==> config.mk <==
export PLATFORM = asap7
export DESIGN_NAME = pulse_timer_bank
export DESIGN_NICKNAME = d
export VERILOG_FILES = /design/src/rtl/pulse_timer_bank.sv
export SDC_FILE = /design/constraint.sdc
export NUM_CORES = 1
export LEC_CHECK = 0
export ABC_AREA = 1
export BUFFER_PORTS_ARGS = -buffer_cell BUFx2_ASAP7_75t_R
export CORE_MARGIN = 2
export CORE_UTILIZATION = 50
export CORNER = TC
export CTS_CLUSTER_DIAMETER = 10
export DETAILED_ROUTE_END_ITERATION = 16
export GPL_TIMING_DRIVEN = 0
export PLACE_DENSITY_LB_ADDON = 0.3
export SYNTH_ARGS = -nofsm -noshare
export SYNTH_HDL_FRONTEND = slang
export SYNTH_SLANG_ARGS = --single-unit
==> constraint.sdc <==
# times in ps, capacitances in fF
create_clock -name Clock -period 510 [get_ports Clock]
set_clock_uncertainty 15 [all_clocks]
set_input_delay 102 -clock Clock [delete_from_list [all_inputs] [get_ports Clock]]
set_output_delay 102 -clock Clock [all_outputs]
set_load 0.5 [all_outputs]
==> src/rtl/pulse_timer_bank.sv <==
// Bank of independent programmable pulse timers, each periodic or one-shot,
// with a shared pause and a strobed per-channel configuration port.
module pulse_timer_bank #(
   parameter int CHANNELS       = 4,
   parameter int WIDTH          = 25,
   parameter int DEFAULT_PERIOD = 17500000
) (
   input  logic                  Clock,
   input  logic                  Reset,
   input  logic [CHANNELS-1:0]   Enable,
   input  logic                  Pause,
   input  logic                  LoadValid,
   input  logic [3:0]            LoadChannel,
   input  logic [WIDTH-1:0]      LoadPeriod,
   input  logic                  LoadOneShot,
   output logic [CHANNELS-1:0]   PulseOutput,
   output logic [CHANNELS-1:0]   Done,
   output logic                  AnyPulse,
   output logic [2*CHANNELS-1:0] ChannelState
);

   // Handshake: LoadValid is a single-cycle strobe with no ready; a write is
   // taken on every edge where LoadValid is high and LoadChannel names a
   // channel that exists, otherwise it is dropped without effect.

   typedef enum logic [1:0] {
      ST_IDLE    = 2'd0,
      ST_RUN     = 2'd1,
      ST_EXPIRED = 2'd2
   } chan_state_t;

   logic [CHANNELS-1:0] pulse_next;

   for (genvar c = 0; c < CHANNELS; c++) begin : g_chan
      logic [WIDTH-1:0] period_q;
      logic [WIDTH-1:0] counter_q;
      logic             oneshot_q;
      logic             done_q;
      logic             pulse_q;
      chan_state_t      state_q;

      logic [WIDTH-1:0] counter_d;
      logic             done_d;
      logic             pulse_d;
      chan_state_t      state_d;
      logic             load_hit;

      assign load_hit = LoadValid && (LoadChannel == 4'(c));

      // Priority: disable > load > pause > count. Comparing against Period-1
      // before incrementing keeps the counter strictly below Period.
      always_comb begin
         counter_d = counter_q;
         done_d    = done_q;
         pulse_d   = 1'b0;
         if (!Enable[c] || load_hit) begin
            counter_d = '0;
            done_d    = 1'b0;
         end else if (Pause) begin
            counter_d = counter_q;
            done_d    = done_q;
         end else if (period_q == '0) begin
            counter_d = '0;
            done_d    = 1'b0;
         end else if (done_q) begin
            counter_d = '0;
         end else if (counter_q == period_q - WIDTH'(1)) begin
            counter_d = '0;
            pulse_d   = 1'b1;
            done_d    = oneshot_q;
         end else begin
            counter_d = counter_q + WIDTH'(1);
         end

         if (!Enable[c])
            state_d = ST_IDLE;
         else if (done_d)
            state_d = ST_EXPIRED;
         else
            state_d = ST_RUN;
      end

      always_ff @(posedge Clock or negedge Reset) begin
         if (!Reset) begin
            period_q  <= WIDTH'(DEFAULT_PERIOD);
            oneshot_q <= 1'b0;
            counter_q <= '0;
            done_q    <= 1'b0;
            pulse_q   <= 1'b0;
            state_q   <= ST_IDLE;
         end else begin
            if (load_hit) begin
               period_q  <= LoadPeriod;
               oneshot_q <= LoadOneShot;
            end
            counter_q <= counter_d;
            done_q    <= done_d;
            pulse_q   <= pulse_d;
            state_q   <= state_d;
         end
      end

      assign pulse_next[c]          = pulse_d;
      assign PulseOutput[c]         = pulse_q;
      assign Done[c]                = done_q;
      assign ChannelState[2*c +: 2] = state_q;
   end

   always_ff @(posedge Clock or negedge Reset) begin
      if (!Reset)
         AnyPulse <= 1'b0;
      else
         AnyPulse <= |pulse_next;
   end

endmodule

# Word level (Yosys, flattened, before mapping)
# Cells that the tools add are included.
# Widths: inputs -> output; s select.
# word_totals
in_bits	38
reg_bits	221
elab_cells	130
out_inout_bits	17
# op_classes
n_mux	68
eq_ne	11
n_reduce_logical	18
add_sub_neg	8
# op_table
cell	n
$mux 25	20
$add 25x1->25 const B	4
$eq 25x25->1	4
$logic_not 25->1	4
$sub 25x1->25 const B	4
$mux 1	40
$mux 2	8
$eq 4x2->1 const B	2
$ne 2x1->1 const B	4
$eq 4x1->1 const B	1
$logic_and 1x1->1	4
$logic_not 1->1	4
$logic_not 4->1	1
$logic_or 1x1->1	4
$reduce_or 4->1	1

# Depth between registers and ports, before layout
# Gate-level depths: netlist of the first run.
# depth
depth_word	9
ltp_mapped	18
depth_no_buf	17

# Least setup slack after synthesis of the first run
# No wires, ideal clock.
# synth_timing
kind	register to register
start	reg g_chan[2].period_q[0]
end	reg g_chan[2].counter_q[11]
setup_ps	19.9
period_less_slack_ps	497.7
path_buffers	1
path_stages_with_launch	17
arrival_ps	462.8
path_slack_ps	12.3
required_time_ps	475.1
path_cell_list	DFFASRHQNx1 -> NAND2x2 -> INVx2 -> NAND2x2 -> INVx3 -> NAND2x2 -> NOR2x2 -> NAND3x2 -> NAND2x1 -> NAND2x1 -> NOR2x1 -> NAND2x1 -> NOR2x1 -> AOI21x1 -> NOR2x2 -> BUFx12f -> NOR2x2
# synth_via
elab_chain_cells	7
elab_cells_between_ends	8
classes_between	add/sub (1); eq/ne (1); mux (5); reduce/logical (1)
# synth_rtl
element	line	text
start: declaration	35	logic [WIDTH-1:0] period_q;
start signal: assignment	85	period_q <= WIDTH'(DEFAULT_PERIOD);
start signal: assignment	93	period_q <= LoadPeriod;
$sub 25x1->25	67	end else if (counter_q == period_q - WIDTH'(1)) begin
$eq 25x25->1	67	
$mux 25	67	
$mux 25	65	end else if (done_q) begin
$mux 25 *	62	end else if (period_q == '0) begin
$mux 25 *	59	end else if (Pause) begin
$mux 25 *	56	if (!Enable[c] || load_hit) begin
end signal: assignment	96	counter_q <= counter_d;
end: declaration	36	logic [WIDTH-1:0] counter_q;
# Every way passes the cells marked *; elsewhere a longest branch is shown, timed or not. The select of a mux whose other input is x is not followed.
# A chain may end at the register's enable or synchronous reset.

# Worst setup path after layout of the first run
# layout_timing
start	reg g_chan[3].period_q[2]
end	reg g_chan[3].counter_q[1]
# layout_via
elab_chain_cells	7
elab_cells_between_ends	8
classes_between	add/sub (1); eq/ne (1); mux (5); reduce/logical (1)
# layout_rtl
element	line
start: declaration	35
start signal: assignment	85
start signal: assignment	93
$sub 25x1->25	67
$eq 25x25->1	67
$mux 25	67
$mux 25	65
$mux 25 *	62
$mux 25 *	59
$mux 25 *	56
end signal: assignment	96
end: declaration	36
# Marked as above.

==> summary.txt, run 1 <==
Routing
  – M3 routed WL: 2430 um
  – # DRC: 0
  – Routed wire per std cell: 2.07 um
  – First-pass detailed-route iteration total: 4
  – Routed Antenna Nets: 0
  – M2 wire length: 1850 um
  – Vias post-DR: 16000
  – Final wirelength: 4870 um
  – 1st-iter DRT viols: 320
  – M4 wire length: 533 um
  – Avg Vias per Cell: 6.81

Synthesis
  – Synth warn: 1
  – Main flop type after synthesis: DFFASRHQNx1
  – Sequential-to-total area share from yosys stat: 33.3%
  – Synthesized flop and latch total: 217
  – Share of synthesized registers carrying an async set or reset: 100%
  – Post-Syn Area: 247 um^2
  – Instance count of the mapped netlist: 1870
  – Post-synth cell types: 31
  – Syn Area/Cell: 0.132 um^2

Critical path
  – Crit path launch type: flip-flop
  – Crit path DAT: 536 ps
  – CP endpoint kind: flip-flop
  – Kind of critical path: reg2reg
  – Data required time of the worst path: 558 ps
  – Max Fanout on Critical Path: 10

Placement
  – HPWL after DPL: 3820 um
  – Routability cong.: 0.579
  – I/O Buffers: 54
  – DP Worst Slack: -39.0 ps
  – Placed instance area: 267 um^2
  – Placed Cells: 2305

Timing
  – Hold Vio Cnt, Final: 0
  – Relative max-transition margin: 45.1%
  – Final Max Tran Viols: 0
  – Final setup vio count: 0
  – Slew @ Worst Pin: 176 ps
  – Setup TNS: 0 ps
  – Period utilization: 95.6%
  – Fin worst setup slack: 22.2 ps
  – RSZ-0062 raised after global routing: no
  – Post-layout minimum cycle time: 488 ps
  – Fmax: 2050 MHz

CTS
  – H-tree depth: 1
  – CTS buffer count: 17
  – CTS Sinks: 217
  – Clock tree buffer depth: 3
  – CTS tree: done
  – Reg clk slew, reported paths: 16 ps
  – CTS root buffer: BUFx8
  – Clock latency on the worst-skew pair: 90 ps

Final layout
  – Diode count: 0
  – Share of layout cells above drive strength 1: 24.3%
  – Non-filler instance count after layout: 2351
  – Area delta synth->final: 11.6%
  – Post-route design area: 276 um^2
  – Layout net count: 2216

Power and ir drop
  – Pwr dens: 6020 nW/um^2
  – Maximum vdd drop: 2.67 mV
  – Leakage: 188 nW

Die
  – Total I/O pin count: 55
  – Die X: 26.2 um
  – Initial Util: 51.1%
  – Die Ht: 26.2 um
  – Core Region: 484 um^2
  – Full die area: 688 um^2
  – Row count: 81

Global routing
  – Pin count of the biggest net entering global routing: 88
  – Vias in the first global route: 15200
  – Gr usage total: 8.41%
  – First-pass GRT wire length: 7740 um
  – Gr ovfl total: 0

Outcome
  – Status: complete, no violations

Run
  – Max Cap Viol: 0

Worst hold path
  – Worst min path class: in2async
-- through the flow --
stage | power [mW] | hold WS [ps] | util (%)
final | 1.66 | 11.8 | 57.0
after global routing | 1.72 | 5.26 | 57.0
after CTS | 1.66 | 8.12 | 56.8
after detailed placement | 1.20 | 56.1 | 55.1
after global placement | 1.19 | 54.5 | 54.8
after floorplan | 1.12 | 51.6 | -
-- critical path, cell delays in order (launching register included) --
cell	delay, ps
DFFASRHQNx1	55
BUFx2	34
NAND2x1	30
NOR2x2	26
NAND2x1	26
NOR2x2	27
NAND3x1	33
XNOR2x2	41
XOR2x2	36
NOR3x1	17
AOI21x1	30
NOR2x1	28
BUFx3	39
NOR2x1	17
-- worst paths after layout --
check / start / end / slack (ps) / cells after the start
setup / recovery: g_chan[3].period_q[2] / g_chan[3].counter_q[1] / 22 / 13
hold / removal: Reset / g_chan[3].counter_q[12] / 12 / 2
setup reg to reg: g_chan[3].period_q[2] / g_chan[3].counter_q[1] / 22 / 13
hold reg to reg: g_chan[3].done_q / g_chan[3].state_q[0] / 55 / 2
max in group asynchronous: Reset / g_chan[1].period_q[10] / 250 / 4
min in group Clock: Enable[2] / g_chan[2].state_q[0] / 17 / 3
-- kinds of logic after synthesis --
family	after synthesis	synth area share, %
AND/OR/NAND/NOR	824	33.7
AO/OA/AOI/OAI	326	13.6
buffers and inverters	299	6.27
flip-flops	217	33.3
XOR/XNOR	203	13.2
other	1	0.0177
-- cell usage in the layout (no fill, tap or decap), types with 45 or more instances in the layout --
master       netlist  routed
BUFx2             65     119
AO21x1           135     135
NOR2x1           302     301
XOR2x2           155     155
TIEHIx1            1     217
XNOR2x2           47      47
NOR3x1            57      57
DFFASRHQNx1      217     217
AND2x2            59      59
AND3x1            45      45
NAND2x1          219     215
AOI21x1           60      60
NAND3x1           70      70
OAI21x1           74      74
OA21x2            53      53
INVx1            223     221
-- synth_stat cells, types with 2 or more instances --
cell | n | area share [%]
NAND2x2 | 6 | 0.35
AND5x1 | 4 | 0.19
INVx3 | 2 | 0.059
AOI21x1 | 60 | 2.8
DFFASRHQNx1 | 217 | 33
AND3x1 | 45 | 1.6
OR4x1 | 6 | 0.25
INVx2 | 3 | 0.071
INVx1 | 223 | 3.9
NOR2x1 | 302 | 11
XNOR2x2 | 47 | 3.0
OR3x1 | 10 | 0.35
AND2x2 | 59 | 2.1
XOR2x2 | 155 | 10
BUFx3 | 5 | 0.18
OA21x2 | 53 | 2.2
NOR3x1 | 57 | 3.7
OR2x2 | 9 | 0.32
AOI211x1 | 3 | 0.21
NAND2x1 | 219 | 7.7
AND4x1 | 19 | 0.78
NOR2x2 | 17 | 1.0
OAI21x1 | 74 | 3.5
BUFx2 | 65 | 1.9
AO21x1 | 135 | 4.8
NAND3x1 | 70 | 4.5
-- layer usage --
metal / share of wire, % / global-route usage (%) / vias up
M5: 1.2 / 0.981 / 0
M2: 38 / 19.9 / 8955
M7: 0 / 0 / -
M6: 0 / 0 / 0
M3: 50 / 17.6 / 702
M4: 11 / 2.25 / 49
M1: - / - / 6293
-- flip-flops by register name, indices dropped and copies added, names as in the netlist --
register,cells
g_chan.pulse_q,4
g_chan.oneshot_q,4
g_chan.period_q,100
g_chan.done_q,4
g_chan.counter_q,100
g_chan.state_q,4
AnyPulse,1
-- where the power goes --
part / switching (mW) / total, mW / internal (mW)
combinational: 0.354 / 0.662 / 0.309
clock: 0.218 / 0.456 / 0.238
sequential: 0.0921 / 0.545 / 0.453
-- area by class of cell --
class | count | area [um^2]
fill | 2637 | 208
multi-input combinational | 1354 | 150
sequential | 217 | 82.3
inverter | 228 | 10.1
tie | 217 | 9.49
timing repair buffer | 72 | 6.71
buffer | 71 | 5.44
clock buffer | 19 | 5.39
tap | 162 | 4.72
clock inverter | 11 | 2.04
-- what timing repair did --
item                                    4_1_cts  5_1_grt
cloned                                        0        1
endpoints found under the setup margin       59       58
pin swaps                                     3        1
setup buffers                                 5        9
resized for setup                             2        6
hold buffers                                  1        0
hold endpoints to repair                      9        0
(Power assumes the default switching activity.)
==> inputs of run 2 (changes only) <==
BUFFER_PORTS_ARGS = unset   (was -buffer_cell BUFx2_ASAP7_75t_R)
DONT_BUFFER_PORTS = 1   (was unset)
==> run 2 against run 1 <==
  * Via count grew 0.70%
  * Sequential share of layout area grew 0.54 points
  * Critical path depth is the same
  * Utilization is 1.0 points lower
  * Final cell count fell by 1.7%
  * Largest power group unchanged
  * Combinational power shrank 1%
==> summary.txt, run 2 (synthesis results as in run 1) <==
CTS
  – CTS tree: done
  – Clock latency on the worst-skew pair: 88 ps (-2 ps)
  – CTS root buffer: BUFx8
  – Clock tree buffer depth: 3 (unchanged)
  – CTS Sinks: 217 (unchanged)
  – H-tree depth: 1 (unchanged)
  – Reg clk slew, reported paths: 16 ps (about the same)
  – CTS buffer count: 16 (-1)

Power and ir drop
  – Sw Share: 39.1% (-0.78 points)
  – Clk pwr share: 26.2% (-1.2 points)
  – Cell Int Power: 0.989 mW (-1.0%)
  – Pwr dens: 5990 nW/um^2 (-0.50%)
  – Power, Total: 1.62 mW (-2.3%)
  – Sequential share of power: 33.6% (+0.8 points)
  – NetSw: 0.636 mW (-4.2%)
  – Logic pwr share: 40.3% (+0.5 points)
  – Leakage: 182 nW (-3.3%)
  – Maximum vdd drop: 2.66 mV (-0.30%)

Routing
  – # DRC: 0 (unchanged)
  – First-pass detailed-route iteration total: 4 (unchanged)
  – Avg Vias per Cell: 6.97 (+2.4%)
  – Vias post-DR: 16100 (+0.70%)
  – Routed Antenna Nets: 0 (unchanged)
  – Final wirelength: 5030 um (+3.2%)
  – Routed wire per std cell: 2.17 um (+5.0%)
  – 1st-iter DRT viols: 264 (-18%)

Worst hold path
  – WHS Endpoint: g_chan[0].period_q[1]
  – HP Start: LoadPeriod[1]
  – Worst min path class: in2reg
  – Hold depth: 1

Global routing
  – Vias in the first global route: 15100 (-0.39%)
  – Pin count of the biggest net entering global routing: 58 (-34%)
  – Gr ovfl total: 0 (unchanged)
  – Gr usage total: 8.57% (+0.17 points)
  – First-pass GRT wire length: 7790 um (+0.61%)

Timing
  – Final setup vio count: 0 (unchanged)
  – Post-layout minimum cycle time: 493 ps (+5.15 ps)
  – Relative max-transition margin: 18.4% (-27 points)
  – Hold Vio Cnt, Final: 0 (unchanged)
  – Fin worst setup slack: 17.1 ps (-5.15 ps)
  – Period utilization: 96.7% (+1.0 points)
  – Slew @ Worst Pin: 261 ps (+85.5 ps)
  – Fmax: 2030 MHz (-1.0%)
  – Final Max Tran Viols: 0 (unchanged)

Die
  – Die Ht: 26.2 um (unchanged)
  – Total I/O pin count: 55 (unchanged)
  – Full die area: 688 um^2 (unchanged)
  – Core Region: 484 um^2 (unchanged)
  – Initial Util: 51.1% (unchanged)
  – Row count: 81 (unchanged)
  – Die X: 26.2 um (unchanged)

Outcome
  – Status: complete, no violations

Final layout
  – Commonest non-fill, non-tap cell in the layout: NOR2x1
  – Diode count: 0 (unchanged)
  – Commonest non-fill, non-tap cells in the layout: 300 x NOR2x1, 222 x INVx1, 217 x DFFASRHQNx1, 217 x TIEHIx1, 216 x NAND2x1
  – Share of layout cells above drive strength 1: 22.9% (-1.5 points)
  – Largest registers: g_chan.counter_q x100, g_chan.period_q x100
  – Layout net count: 2179 (-1.7%)
  – Area delta synth->final: 9.63%
  – Fillers: 2522 (-4.4%)

Placement
  – DP Worst Slack: -40.3 ps (-1.28 ps)
  – Routability cong.: 0.574 (-0.90%)
  – I/O Buffers: 0 (-100%)
  – HPWL after DPL: 3700 um (-2.9%)

Critical path
  – R2R Setup Slk: 17 ps (-5 ps)
  – Max Fanout on Critical Path: 10 (unchanged)
  – Worst R2R End: g_chan[3].counter_q[1]
  – CP endpoint kind: flip-flop
  – R2R Path Start: g_chan[3].period_q[5]
  – Crit path launch type: flip-flop
  – Worst r2r path cells: 13 (unchanged)
  – Data required time of the worst path: 557 ps (about the same)
  – Kind of critical path: reg2reg
  – Crit path DAT: 540 ps (+4 ps)

Run
  – Max Cap Viol: 0 (unchanged)
## run 2: how the worst max path moves through the flow
stage	from	endpoint	slack [ps]	cells after the start
CTS	g_chan[1].period_q[0]	g_chan[1].counter_q[21]	3	15
finish	g_chan[3].period_q[5]	g_chan[3].counter_q[1]	17	13
global route	g_chan[1].period_q[0]	g_chan[1].counter_q[21]	-0.1	15
detailed placement	g_chan[2].period_q[0]	g_chan[2].counter_q[14]	-40	16
floorplan	g_chan[2].period_q[0]	g_chan[2].counter_q[11]	12	16
global placement	g_chan[2].period_q[0]	g_chan[2].counter_q[21]	-36	16
## run 2: layout make-up
class	instances	area [um^2]	share of cell area (%)
Buffer	71	5.44	2.01
Tie cell	217	9.49	3.50
Sequential cell	217	82.3	30.3
Tap cell	162	4.72	1.74
Clock inverter	5	0.700	0.258
Multi-Input combinational cell	1353	150	55.2
Inverter	228	10.1	3.72
Timing Repair Buffer	37	3.13	1.16
Clock buffer	21	5.51	2.03
## run 2: power by group through the flow
stage	Combinational [mW]	Sequential, mW	Clock, mW
floorplan	0.585	0.539	0
global placement	0.618	0.554	0
detailed placement	0.625	0.555	0
CTS	0.642	0.547	0.429
global route	0.687	0.551	0.446
finish	0.654	0.545	0.426
## run 2: what timing repair did
item                       in CTS  in global routing
hold endpoints to repair       59                 13
pin swaps                       3                  1
setup endpoints to repair      61                 74
hold buffers                   11                 11
setup buffers                   4                 11
## run 2: worst max-delay path, stage by stage, from the launching register on
cell and delay [ps]:
DFFASRHQNx1 55, BUFx2 32, NAND3x1 24, INVx1 32, NAND2x1 27, NOR2x2 27, NAND3x1 32, XNOR2x2 41
XOR2x2 36, NOR3x1 17, AOI21x1 30, NOR2x1 33, BUFx3 41, NOR2x1 16
## run 2: layer usage
metal,vias up,wire length [um],GRT usage (%)
M7,-,0,0
M6,0,0,0
M5,0,74,1.01
M4,38,540,2.61
M3,813,2460,17.6
M2,9046,1950,20.4
M1,6214,-,-
## run 2: metrics by stage
stage	util (%)	instance area (um^2)	TNS [ps]	hold WS (ps)	std cells
floorplan	-	257	0	51.6	2086
global placement	54.0	261	-620	54.7	2248
detailed placement	54.0	261	-1010	55.0	2248
CTS	55.6	269	0	0.00380	2289
global route	56.0	271	-0.143	-0.000402	2311
finish	56.0	271	0	4.72	2311
